## config.mk

```make
export PLATFORM = asap7
export DESIGN_NAME = pred_ctx_seq
export DESIGN_NICKNAME = d
export VERILOG_FILES = /design/src/rtl/pred_ctx_seq.sv
export SDC_FILE = /design/constraint.sdc
export NUM_CORES = 1
export LEC_CHECK = 0
export BUFFER_PORTS_ARGS = -buffer_cell BUFx2_ASAP7_75t_R
export CAP_MARGIN = 20
export CORE_MARGIN = 1
export CORE_UTILIZATION = 60
export CORNER = BC
export DETAILED_ROUTE_END_ITERATION = 12
export GPL_TIMING_DRIVEN = 1
export PLACE_DENSITY_LB_ADDON = 0.08
export SLEW_MARGIN = 20
export SYNTH_ARGS = -nofsm -noshare
export SYNTH_HDL_FRONTEND = slang
export SYNTH_SLANG_ARGS = --single-unit
```

## constraint.sdc

```tcl
# times in ps, capacitances in fF
create_clock -name CLK -period 340 [get_ports CLK]
set_input_delay 17 -clock CLK [delete_from_list [all_inputs] [get_ports CLK]]
set_output_delay 17 -clock CLK [all_outputs]
set_load 2 [all_outputs]
```

## src/rtl/pred_ctx_seq.sv

```systemverilog
// Purpose: per-PE predicate context sequencer; replays stored control words into the predicate RF stage.
// Latency: start sampled at posedge N drives ctx[0] on the outputs right after posedge N; one context per cycle.
// Backpressure: stall inserts a NOP bubble and holds the pointer; optional context check under PRED_CTX_SEQ_CHECK_EN.
module pred_ctx_seq #(
  parameter int CTX_DEPTH = 16,
  parameter int CTX_AW    = 4
) (
  input  logic              CLK,
  input  logic              RST_N,
  input  logic              cfg_we,
  input  logic [CTX_AW-1:0] cfg_addr,
  input  logic [46:0]       cfg_data,
  input  logic              start,
  input  logic              stall,
  input  logic [CTX_AW-1:0] ctx_last,
  input  logic [7:0]        loop_count,
  output logic              busy,
  output logic              done,
  output logic              err,
  output logic [CTX_AW-1:0] ctx_ptr,
  output logic [8:0]        control_in_p,
  output logic [8:0]        control_out_p,
  output logic [5:0]        control_put_in_p,
  output logic [5:0]        control_put_out_p,
  output logic [5:0]        control_pred,
  output logic [5:0]        control_send_p,
  output logic [3:0]        control_pe2fu_p,
  output logic              write_back_p
);

  typedef struct packed {
    logic [8:0] in_sel;
    logic [8:0] out_sel;
    logic [5:0] put_in;
    logic [5:0] put_out;
    logic [5:0] pred_rd;
    logic [5:0] send;
    logic [3:0] pe2fu;
    logic       wb;
  } ctx_t;

  typedef enum logic [1:0] {
    IDLE = 2'd0,
    RUN  = 2'd1,
    DONE = 2'd2
  } state_t;

  // Context store is deliberately left out of reset so a reset keeps the program.
  ctx_t ctx_mem [CTX_DEPTH];

  state_t            state_q, state_d;
  logic [CTX_AW-1:0] ptr_q, ptr_d;
  logic [7:0]        iter_q, iter_d;
  logic [CTX_AW-1:0] last_q, last_d;
  logic [7:0]        loops_q, loops_d;
  ctx_t              ctrl_q, ctrl_d;

  logic              issue;
  logic [CTX_AW-1:0] issue_idx;
  ctx_t              issue_word;
  logic              mem_we;

  assign mem_we = cfg_we && (state_q == IDLE);

  // Configuration writes, accepted only while idle.
  always_ff @(posedge CLK) begin
    if (mem_we) begin
      ctx_mem[cfg_addr] <= ctx_t'(cfg_data);
    end
  end

  // Next-state, pointer/iteration sequencing and selection of the context to issue.
  always_comb begin
    state_d   = state_q;
    ptr_d     = ptr_q;
    iter_d    = iter_q;
    last_d    = last_q;
    loops_d   = loops_q;
    issue     = 1'b0;
    issue_idx = '0;
    case (state_q)
      IDLE: begin
        ptr_d = '0;
        if (start) begin
          state_d   = RUN;
          iter_d    = '0;
          last_d    = ctx_last;
          loops_d   = loop_count;
          issue     = 1'b1;
          issue_idx = '0;
        end
      end
      RUN: begin
        if (!stall) begin
          if (ptr_q < last_q) begin
            ptr_d     = ptr_q + 1'b1;
            issue     = 1'b1;
            issue_idx = ptr_q + 1'b1;
          end else if (iter_q < loops_q) begin
            ptr_d     = '0;
            iter_d    = iter_q + 8'd1;
            issue     = 1'b1;
            issue_idx = '0;
          end else begin
            state_d = DONE;
          end
        end
      end
      DONE: begin
        state_d = IDLE;
        ptr_d   = '0;
      end
      default: begin
        state_d = IDLE;
        ptr_d   = '0;
      end
    endcase
  end

  // Same-cycle write and start: the freshly written word wins over the stored one.
  always_comb begin
    if (mem_we && (cfg_addr == issue_idx)) begin
      issue_word = ctx_t'(cfg_data);
    end else begin
      issue_word = ctx_mem[issue_idx];
    end
  end

`ifdef PRED_CTX_SEQ_CHECK_EN
  logic err_q, err_d;
  logic word_ok;

  // Only the documented one-hot selects are safe to drive into the RF muxes.
  always_comb begin
    word_ok = (issue_word.in_sel inside {9'h000, 9'h001, 9'h008, 9'h010}) &&
              (issue_word.pe2fu  inside {4'h0, 4'h1, 4'h4, 4'h8});
    ctrl_d  = '0;
    err_d   = err_q;
    if (issue) begin
      if (word_ok) begin
        ctrl_d = issue_word;
      end else begin
        err_d = 1'b1;
      end
    end
  end

  // Sticky error flag, cleared only by reset.
  always_ff @(posedge CLK or negedge RST_N) begin
    if (!RST_N) begin
      err_q <= 1'b0;
    end else begin
      err_q <= err_d;
    end
  end

  assign err = err_q;
`else
  // Contexts are issued verbatim; a NOP whenever nothing is issued.
  always_comb begin
    ctrl_d = '0;
    if (issue) begin
      ctrl_d = issue_word;
    end
  end

  assign err = 1'b0;
`endif

  // State, counters, sampled program limits and the registered control word.
  always_ff @(posedge CLK or negedge RST_N) begin
    if (!RST_N) begin
      state_q <= IDLE;
      ptr_q   <= '0;
      iter_q  <= '0;
      last_q  <= '0;
      loops_q <= '0;
      ctrl_q  <= '0;
    end else begin
      state_q <= state_d;
      ptr_q   <= ptr_d;
      iter_q  <= iter_d;
      last_q  <= last_d;
      loops_q <= loops_d;
      ctrl_q  <= ctrl_d;
    end
  end

  assign busy              = (state_q != IDLE);
  assign done              = (state_q == DONE);
  assign ctx_ptr           = ptr_q;
  assign control_in_p      = ctrl_q.in_sel;
  assign control_out_p     = ctrl_q.out_sel;
  assign control_put_in_p  = ctrl_q.put_in;
  assign control_put_out_p = ctrl_q.put_out;
  assign control_pred      = ctrl_q.pred_rd;
  assign control_send_p    = ctrl_q.send;
  assign control_pe2fu_p   = ctrl_q.pe2fu;
  assign write_back_p      = ctrl_q.wb;

endmodule

```

==> results of run 1 <==
## power breakdown
| part | total (uW) | internal [uW] | switching [uW] | leakage [uW] |
|---|---|---|---|---|
| Sequential | 7410 | 6360 | 1040 | 0.112 |
| Clock | 2810 | 1500 | 1310 | 0.0185 |
| Combinational | 6470 | 3500 | 2970 | 0.205 |
## layer usage
| metal | global-route usage, % | up-vias |
|---|---|---|
| M5 | 1.675 | 15 |
| M1 | - | 13560 |
| M2 | 37.05 | 20490 |
| M3 | 31.41 | 2805 |
| M6 | 0.2195 | 8 |
| M4 | 3.257 | 226 |
| M7 | 0.06734 | - |
## cells in the mapped netlist (all sizes together)
library cell / n
AO21: 1125
DFFHQN: 752
NOR2: 752
BUF: 369
AO221: 192
AND2: 97
INV: 79
AO32: 75
DFFASRHQN: 73
AND3: 51
NAND3: 43
OA211: 43
OA21: 15
AOI21: 14
NAND2: 14
OR3: 12
OAI21: 11
OR2: 10
AOI211: 9
OR4: 5
AO22: 3
MAJ: 3
AOI22: 2
NOR3: 2
OA222: 2
OAI22: 2
XNOR2: 2
XOR2: 2
AO211: 1
AO222: 1
OA22: 1
OA31: 1
OR5: 1
TIEHI: 1
TIELO: 1
## registers in the layout, indices dropped and copies added (netlist names), 6 cells and up
| signal | count |
|---|---|
| control_pred | 6 |
| ctx_mem | 752 |
| iter_q | 8 |
| loops_q | 8 |
| control_out_p | 9 |
| control_put_out_p | 6 |
| control_send_p | 6 |
| control_in_p | 9 |
| control_put_in_p | 6 |
## how the worst max path moves through the flow
stage                     cells after the start              endpoint
final                                        11  control_put_out_p[1]
after global routing                          8  control_put_out_p[1]
after CTS                                    10  control_put_out_p[5]
after detailed placement                     10   control_put_in_p[1]
after global placement                        9  control_put_out_p[4]
after floorplan                              13       control_in_p[6]
## logic make-up (layout without fill, tap and decap cells)
family	Yosys count	in the layout	synth area share (%)
compound gates	1497	1497	28.62
simple gates	987	987	17.39
flops	825	825	47.65
buf+inv	448	674	6.124
xor+xnor	4	4	0.1238
fa+ha+maj	3	3	0.07596
other cells	2	74	0.01688
## final cells by class
cell class              instances  area (um2)
clock inverters                13       1.371
inverters                      79       3.601
flip-flops and latches        825       247.0
multi-input cells            2491       240.0
repair buffers                518       44.53
clock buffers                  64       17.70
well taps                     271       7.902
tie cells                      74       3.237
fillers                      4141       289.8
## critical path: cells and delay by family (launching register included)
kind | cells | cell delay, ps
compound gates | 3 | 73
buf+inv | 3 | 61
flops | 1 | 64
simple gates | 5 | 100
## placed cells by master, fill, tap and decap left out, types with 12 or more instances in the layout
master	n
BUFx16f	38
DFFASRHQNx1	73
NAND3x1	43
TIEHIx1	73
AND2x2	96
AOI21x1	14
BUFx6f	74
OA211x2	43
AO32x1	74
AO21x1	1125
BUFx2	377
BUFx3	69
NOR2x1	751
INVx1	74
AND3x2	12
AND3x1	39
OA21x2	15
AO221x1	192
DFFHQNx1	752
## what timing repair did
item / 4_1_cts / 5_1_grt
hold buffers: 254 / 0
hold endpoints to repair: 865 / 0
endpoints found under the setup margin: 0 / 4
setup buffers: 0 / 1
## per-stage QoR
step           setup WS (ps)  power (uW)  std cells
6_report               4.323       16680       4335
5_1_grt               0.7540       17080       4335
4_1_cts                11.71       16620       4334
3_5_place_dp           19.28       13720       4003
3_3_place_gp           22.86       13650       4003
2_1_floorplan          46.73       12820       3838
==> results.py, run 1 <==
metrics = {
    "status": {
        "outcome": "finished clean",
    },
    "sta": {
        "min_period_ps": 335.7,
        "maxSlewHeadroom_pct": 46.37,
        "worst_slew_pin_slew_ps": 171.6,
        "hold_viol_final": 0,
        "worst_hold_slack_ps": 3.606,
        "max_freq_mhz": 2979,
        "drv_slew": 0,
        "min_period_over_period_pct": 98.73,
        "skew_ps": 8.318,
        "finalSetupViolCount": 0,
        "final.setup.tns_ps": 0,
        "rsz0062_at_grt": "no",
    },
    "global_route": {
        "grt_start_max_net_pins": 51,
        "grt_pass1_vias": 32760,
        "gr-total-overflow": 0,
        "grt.total_usage_pct": 15.14,
        "grt_pass1_wl_mm": 19.04,
    },
    "drt": {
        "wirelength_mm": 12.84,
        "routedWlPerCell_um": 2.962,
        "num_vias": 37110,
        "routed-wl-m4_mm": 1.703,
        "drtAntennaViolNets": 0,
        "route.m3.wl_mm": 6.244,
        "drt_iter0_drc": 1045,
        "wl_m2_mm": 4.649,
        "routed_via_density": 8.560,
        "routed.top_layer": "M7",
        "drcViolationCount": 0,
        "detail_route.first_pass.iterations": 4,
    },
    "synth": {
        "yosysTopAreaCell": "DFFHQNx1",
        "seq_area_frac_synth_pct": 47.65,
        "synth.avg_cell_area_um2": 0.1376,
        "synth_top_area_share_pct": 42.31,
        "synthCells": 3766,
        "synth_area_um2": 518.3,
        "yosys_warnings": 1,
        "synth_seq_cells": 825,
        "synth_area_leaders": "DFFHQNx1 42%, AO21x1 19%, NOR2x1 13%",
        "synth_cell_types": 50,
    },
    "layout": {
        "syn2layout_area_growth_pct": 9.067,
        "antennaDiodeCount": 0,
        "final_layout_size_suffix_gt1_share_pct": 19.69,
        "final_cell_area_um2": 565.3,
        "nNetsFinal": 4099,
        "post-route-util_pct": 66.11,
    },
    "setup_path": {
        "worstSetupPathType": "reg2reg",
        "cp.required_ps": 397,
        "end_kind": "flop",
        "cpPeakStageDelay_ps": 64,
        "critPathLaunchType": "flop",
        "r2r_slack_ps": 4,
        "crit_fanout": 17,
        "timing.rr.end": "control_put_out_p[1]",
        "arrival_ps": 392,
        "critPathLaunch": "ctx_ptr[0]",
        "reg2regPathDepth": 11,
        "rr_startpoint": "ctx_ptr[0]",
        "crit_path_cell_trace": "INVx2 -> OR3x1 -> NOR2x1 -> NAND2x2 -> BUFx6f -> BUFx3 -> AO221x1 -> AND2x2 -> AO32x1 -> NAND3x1 -> OA211x2",
        "critPathSlowestCell": "DFFASRHQNx1",
    },
    "place": {
        "placed_area_um2": 527.5,
        "port_buffers": 120,
        "routabilityCongestion": 0.5842,
        "hpwl_mm": 7.723,
    },
    "power_and_ir_drop": {
        "leakagePower_uw": 0.3358,
        "power_density_nw_per_um2": 29510,
        "ir_drop_v": 0.009621,
    },
    "die": {
        "initial_core_util_pct": 60.61,
        "die_h_um": 31.39,
        "core_area_um2": 855.0,
        "ios": 122,
        "fp.dieW_um": 31.39,
        "die_area_um2": 985.3,
        "num_rows": 108,
    },
    "clock_tree": {
        "cts.sinks": 825,
        "cts_inserted_buffers": 42,
        "cts_resized": 0,
        "cts_tree": "built",
        "clk_latency_ps": 76,
        "clk_pin_slew_worst_paths_ps": 17,
        "root_buffer": "BUFx8",
        "cts.path.max_buffers": 3,
        "htreeDepth": 2,
    },
    "run": {
        "drv_cap": 0,
    },
    "min_path": {
        "hold_path.class": "in2async",
    },
}
Note: power is estimated with default switching activity, not from simulation.
==> run 2, diff against run 1 <==
Settings changed: CORE_UTILIZATION 60 to 35.
==> run 2 against run 1 <==
Net effect: cell count is 4.5% higher; non-clock buffer count up 99; flip-flop and latch count unchanged; combinational power increased by 3%; sequential power about the same; hold slack lost 1.8 ps; power is 2.2% higher; die area grew 66%; sequential share of layout area fell by 1.0 points; register-to-register slack barely moved; global-route usage is 4.6 points lower; highest routed layer is now M5.
==> results.py, run 2 (same netlist as run 1, synthesis figures left out) <==
metrics = {
    "power_and_ir_drop": {
        "p_int_uw": 11610,
        "swShare_pct": 31.88,
        "power_frac_clock_pct": 17.5,
        "pwr-share-comb_pct": 39.1,
        "ir_drop_v": 0.006853,
        "p_seq_share_pct": 43.4,
        "power_density_nw_per_um2": 29450,
        "p_switching_uw": 5435,
        "leakagePower_uw": 0.3456,
    },
    "drt": {
        "routed_via_density": 8.165,
        "drtAntennaViolNets": 0,
        "routedWlPerCell_um": 3.295,
        "drt_iter0_drc": 976,
        "drcViolationCount": 0,
        "num_vias": 36970,
        "wirelength_mm": 14.92,
        "detail_route.first_pass.iterations": 4,
    },
    "clock_tree": {
        "htreeDepth": 2,
        "root_buffer": "BUFx8",
        "cts_tree": "built",
        "clk_latency_ps": 83,
        "cts_inserted_buffers": 46,
        "clk_pin_slew_worst_paths_ps": 15,
        "cts.sinks": 825,
        "cts.path.max_buffers": 3,
    },
    "layout": {
        "post-route-util_pct": 39.27,
        "final_cell_mix": "1,124 x AO21x1, 752 x DFFHQNx1, 750 x NOR2x1",
        "final_cell_area_um2": 578.9,
        "syn2layout_area_growth_pct": 11.69,
        "final_common_cell": "AO21x1",
        "final_layout_size_suffix_gt1_share_pct": 21.86,
        "antennaDiodeCount": 0,
        "regMostFlops": "ctx_mem",
        "finalNonFillerCells": 4528,
        "fillerInstances": 7252,
        "nNetsFinal": 4202,
        "largest_register_ff_count": 752,
    },
    "global_route": {
        "grt_start_max_net_pins": 44,
        "grt_pass1_wl_mm": 21.14,
        "gr-total-overflow": 0,
        "grt.total_usage_pct": 10.53,
        "grt_pass1_vias": 32090,
    },
    "sta": {
        "max_freq_mhz": 2982,
        "min_period_over_period_pct": 98.64,
        "drv_slew": 0,
        "fin_ws_ps": 4.630,
        "maxSlewHeadroom_pct": 40.36,
        "worst_hold_slack_ps": 1.801,
        "worst_slew_pin_slew_ps": 190.9,
        "finalSetupViolCount": 0,
        "rsz0062_at_grt": "yes",
        "hold_viol_final": 0,
        "skew_ps": 11.00,
        "min_period_ps": 335.4,
    },
    "die": {
        "fp.dieW_um": 40.48,
        "die_area_um2": 1639,
        "num_rows": 142,
        "die_h_um": 40.48,
        "core_area_um2": 1474,
        "ios": 122,
        "initial_core_util_pct": 35.16,
    },
    "run": {
        "drv_cap": 0,
    },
    "place": {
        "place_inst": 4135,
        "dp_slack_ps": 9.453,
        "port_buffers": 120,
        "hpwl_mm": 9.016,
        "placed_area_um2": 535.7,
        "routabilityCongestion": 0.5525,
    },
    "setup_path": {
        "arrival_ps": 396,
        "crit_fanout": 20,
        "rr_startpoint": "ctx_ptr[0]",
        "cp.required_ps": 401,
        "r2r_slack_ps": 5,
        "worstSetupPathType": "reg2reg",
        "timing.rr.end": "control_put_out_p[1]",
        "reg2regPathDepth": 10,
        "critPathLaunch": "ctx_ptr[0]",
        "crit_end": "control_put_out_p[1]",
        "end_kind": "flop",
        "critPathLaunchType": "flop",
    },
    "min_path": {
        "hold_path.class": "in2async",
    },
    "status": {
        "outcome": "finished clean",
    },
}
run 2: worst max-delay path: stages, from the launching register on:
cell and delay, ps:
DFFASRHQNx1 57, INVx2 17, OA222x2 27, OA31x2 24
NOR2x2 33, BUFx3 37, AO221x1 27, AND2x2 14
AO32x1 24, NAND3x1 13, OA211x2 21
run 2: timing repair:
action,4_1_cts,5_1_grt
resized for setup,0,5
hold buffers,298,0
pin swaps,0,1
hold endpoints to repair,850,0
endpoints found under the setup margin,4,24
setup buffers,2,7
run 2: power groups by stage:
stage / Clock [uW] / Sequential (uW) / Combinational [uW]
after CTS: 3030 / 7410 / 6630
after global placement: 0 / 7550 / 6400
final: 2990 / 7400 / 6660
after global routing: 3130 / 7480 / 6970
after floorplan: 0 / 7400 / 5420
after detailed placement: 0 / 7530 / 6400
run 2: area by class of cell:
class / instances / area, um2 / area share [%]
clock buffers: 75 / 19.44 / 3.357
clock inverters: 11 / 1.064 / 0.1839
inverters: 79 / 3.601 / 0.6221
multi-input cells: 2491 / 241.5 / 41.72
flip-flops and latches: 825 / 247.0 / 42.66
well taps: 356 / 10.38 / 1.793
tie cells: 74 / 3.237 / 0.5592
repair buffers: 617 / 52.69 / 9.103
run 2: worst min-delay path by stage:
stage | start | end | slack [ps] | depth (start not counted)
2_1_floorplan | RST_N | control_in_p[0] | 0.1 | 0
3_3_place_gp | loop_count[0] | loops_q[0] | 34 | 2
3_5_place_dp | loop_count[0] | loops_q[0] | 34 | 2
4_1_cts | RST_N | control_out_p[1] | 0.5 | 5
5_1_grt | RST_N | control_out_p[1] | 2 | 5
6_report | RST_N | control_out_p[1] | 2 | 5
run 2: stage by stage:
| step | power, uW | TNS, ps |
|---|---|---|
| global route | 17580 | -2.849 |
| CTS | 17070 | 0 |
| finish | 17050 | 0 |
| global placement | 13950 | 0 |
| floorplan | 12820 | 0 |
| detailed placement | 13930 | 0 |
run 2: layer usage:
metal,GRT usage (%),vias to the layer above,wire (um)
M3,19.85,1578,6680
M7,0,-,0
M6,0,0,0
M2,28.80,21460,7149
M5,1.260,0,223
M1,-,13770,-
M4,1.526,168,866
==> run 3, diff against run 2 <==
Clock period 340 ps to 290 ps, I/O delays scaled along.
==> run 3 against run 2 <==
Net effect: the run now ends with negative setup slack unresolved; clock skew decreased by 0.67 ps; cell count increased by 3.6%; highest routed layer unchanged; sequential power increased by 17%; largest cell class unchanged; clock power increased by 11%.
==> results.py, run 3 (same netlist as run 1, synthesis figures left out) <==
metrics = {
    "place": {
        "port_buffers": 120,
        "place_inst": 4269,
        "routabilityCongestion": 0.5568,
        "hpwl_mm": 9.727,
    },
    "setup_path": {
        "worstSetupPathType": "reg2reg",
        "cp.required_ps": 351,
        "critPathSlowestCell": "DFFASRHQNx1",
        "arrival_ps": 379,
        "critPathLaunchType": "flop",
        "end_kind": "flop",
        "crit_path_cell_trace": "BUFx3 -> OR3x1 -> XNOR2x2 -> BUFx3 -> AOI211x1 -> BUFx6f -> BUFx6f -> AO21x1 -> AO21x1 -> AO32x1 -> NAND3x1 -> OA211x2",
        "r2r_slack_ps": -28,
        "critical_path.top_delay_family": "compound AO/OA/AOI/OAI gates",
        "crit_buf_inv": 4,
        "crit_fanout": 9,
        "cpPeakStageDelay_ps": 49,
    },
    "clock_tree": {
        "cts_tree": "built",
        "htreeDepth": 2,
        "clk_latency_ps": 82,
        "root_buffer": "BUFx8",
        "cts.sinks": 825,
        "cts.path.max_buffers": 3,
        "clk_pin_slew_worst_paths_ps": 16,
        "cts_inserted_buffers": 46,
    },
    "sta": {
        "finalSetupViolCount": 47,
        "maxSlewHeadroom_pct": 57.12,
        "max_freq_mhz": 3144,
        "hold_viol_final": 0,
        "drv_slew": 0,
        "min_period_over_period_pct": 109.7,
        "rsz0062_at_grt": "yes",
        "fin_ws_ps": -28.11,
        "min_period_ps": 318.1,
        "worst_slew_pin_slew_ps": 137.2,
        "skew_ps": 10.34,
    },
    "die": {
        "fp.dieW_um": 40.48,
        "die_area_um2": 1639,
        "die_h_um": 40.48,
        "ios": 122,
        "num_rows": 142,
        "initial_core_util_pct": 35.16,
        "core_area_um2": 1474,
    },
    "layout": {
        "final_cell_mix": "1,124 x AO21x1, 752 x DFFHQNx1, 750 x NOR2x1",
        "final_common_cell": "AO21x1",
        "regMostFlops": "ctx_mem",
        "final_layout_size_suffix_gt1_share_pct": 24.85,
        "largest_register_ff_count": 752,
        "nNetsFinal": 4365,
        "finalNonFillerCells": 4690,
        "post-route-util_pct": 40.54,
        "syn2layout_area_growth_pct": 15.32,
        "antennaDiodeCount": 0,
    },
    "power_and_ir_drop": {
        "leakagePower_uw": 0.3714,
        "power_density_nw_per_um2": 34340,
        "total_power_uw": 20530,
        "ir_drop_v": 0.008852,
    },
    "status": {
        "outcome": "finished, violations left",
        "violations": "negative setup slack",
    },
    "drt": {
        "detail_route.first_pass.iterations": 4,
        "wirelength_mm": 15.10,
        "routed_via_density": 8.051,
        "drtAntennaViolNets": 0,
        "num_vias": 37760,
        "drt_iter0_drc": 951,
        "routedWlPerCell_um": 3.220,
        "drcViolationCount": 0,
    },
    "global_route": {
        "grt_util_m2_pct": 28.59,
        "grt_start_max_net_pins": 41,
        "gr-total-overflow": 0,
        "use_m3_pct": 20.24,
        "use_m4_pct": 1.438,
        "grt_pass1_vias": 32270,
        "grt_pass1_wl_mm": 21.21,
        "grt.total_usage_pct": 10.54,
        "grt_busiest_layer": "M2",
    },
    "run": {
        "drv_cap": 0,
    },
    "min_path": {
        "hold_path.class": "in2async",
    },
}
[run 3: cell count changes in the layout (fill, tap and decap cells not counted), moves of 4 or more]
cell and change:
INVx3 -4, BUFx12 -5, BUFx2 +19, BUFx12f +18, BUFx4f +16, BUFx6f +47, BUFx3 +74
[run 3: cell type report]
cell class	instances	area [um2]
Tap cell	356	10.38
Multi-Input combinational cell	2491	241.5
Inverter	79	3.630
Timing Repair Buffer	780	72.91
Tie cell	74	3.237
Sequential cell	825	247.0
Fill cell	7231	876.4
Clock inverter	7	0.7290
Clock buffer	78	18.27
[run 3: power breakdown]
| part | switching [uW] | total (uW) | internal (uW) |
|---|---|---|---|
| logic | 3710 | 8500 | 4800 |
| clock network | 1590 | 3330 | 1740 |
| registers | 1230 | 8690 | 7460 |
| total | 6520 | 20500 | 14000 |
[run 3: repair_timing]
item / CTS / global route
endpoints found under the hold margin: 857 / 0
gates resized for setup: 35 / 49
endpoints found under the setup margin: 47 / 47
hold buffers: 313 / 0
setup buffers: 7 / 9
gates cloned: 2 / 7
pin swaps: 5 / 20
[run 3: layer usage]
layer	routed length, um	part of all wire, %
M2	7149	47
M6	0	0
M3	6895	46
M5	189	1.3
M7	0	0
M4	866	5.7
[run 3: stage by stage]
stage / setup slack, ps / TNS [ps] / hold slack (ps) / instance area (um2)
after floorplan: -1.181 / -2.355 / -2.404 / 521.4
after global placement: -12.96 / -381.1 / 32.17 / 549.8
after detailed placement: -14.25 / -388.5 / 31.22 / 549.8
after CTS: -23.53 / -742.8 / 0.07482 / 594.1
after global routing: -34.11 / -1208 / 1.511 / 597.7
final: -28.11 / -927.2 / 7.929 / 597.7
[run 3: tightest hold or removal path: cells and delay by family]
kind                   cells  cell delay [ps]
buffers and inverters      6               91
[run 3: worst paths after layout]
kind,from,end,cells after the start
setup / recovery,ctx_ptr[2],control_pred[5],12
hold / removal,RST_N,control_pred[0],6
setup reg to reg,ctx_ptr[2],control_pred[5],12
hold reg to reg,ctx_mem[0][11],ctx_mem[0][11],1
max in group asynchronous,RST_N,control_send_p[2],7
min in group CLK,cfg_data[20],ctx_mem[15][20],5
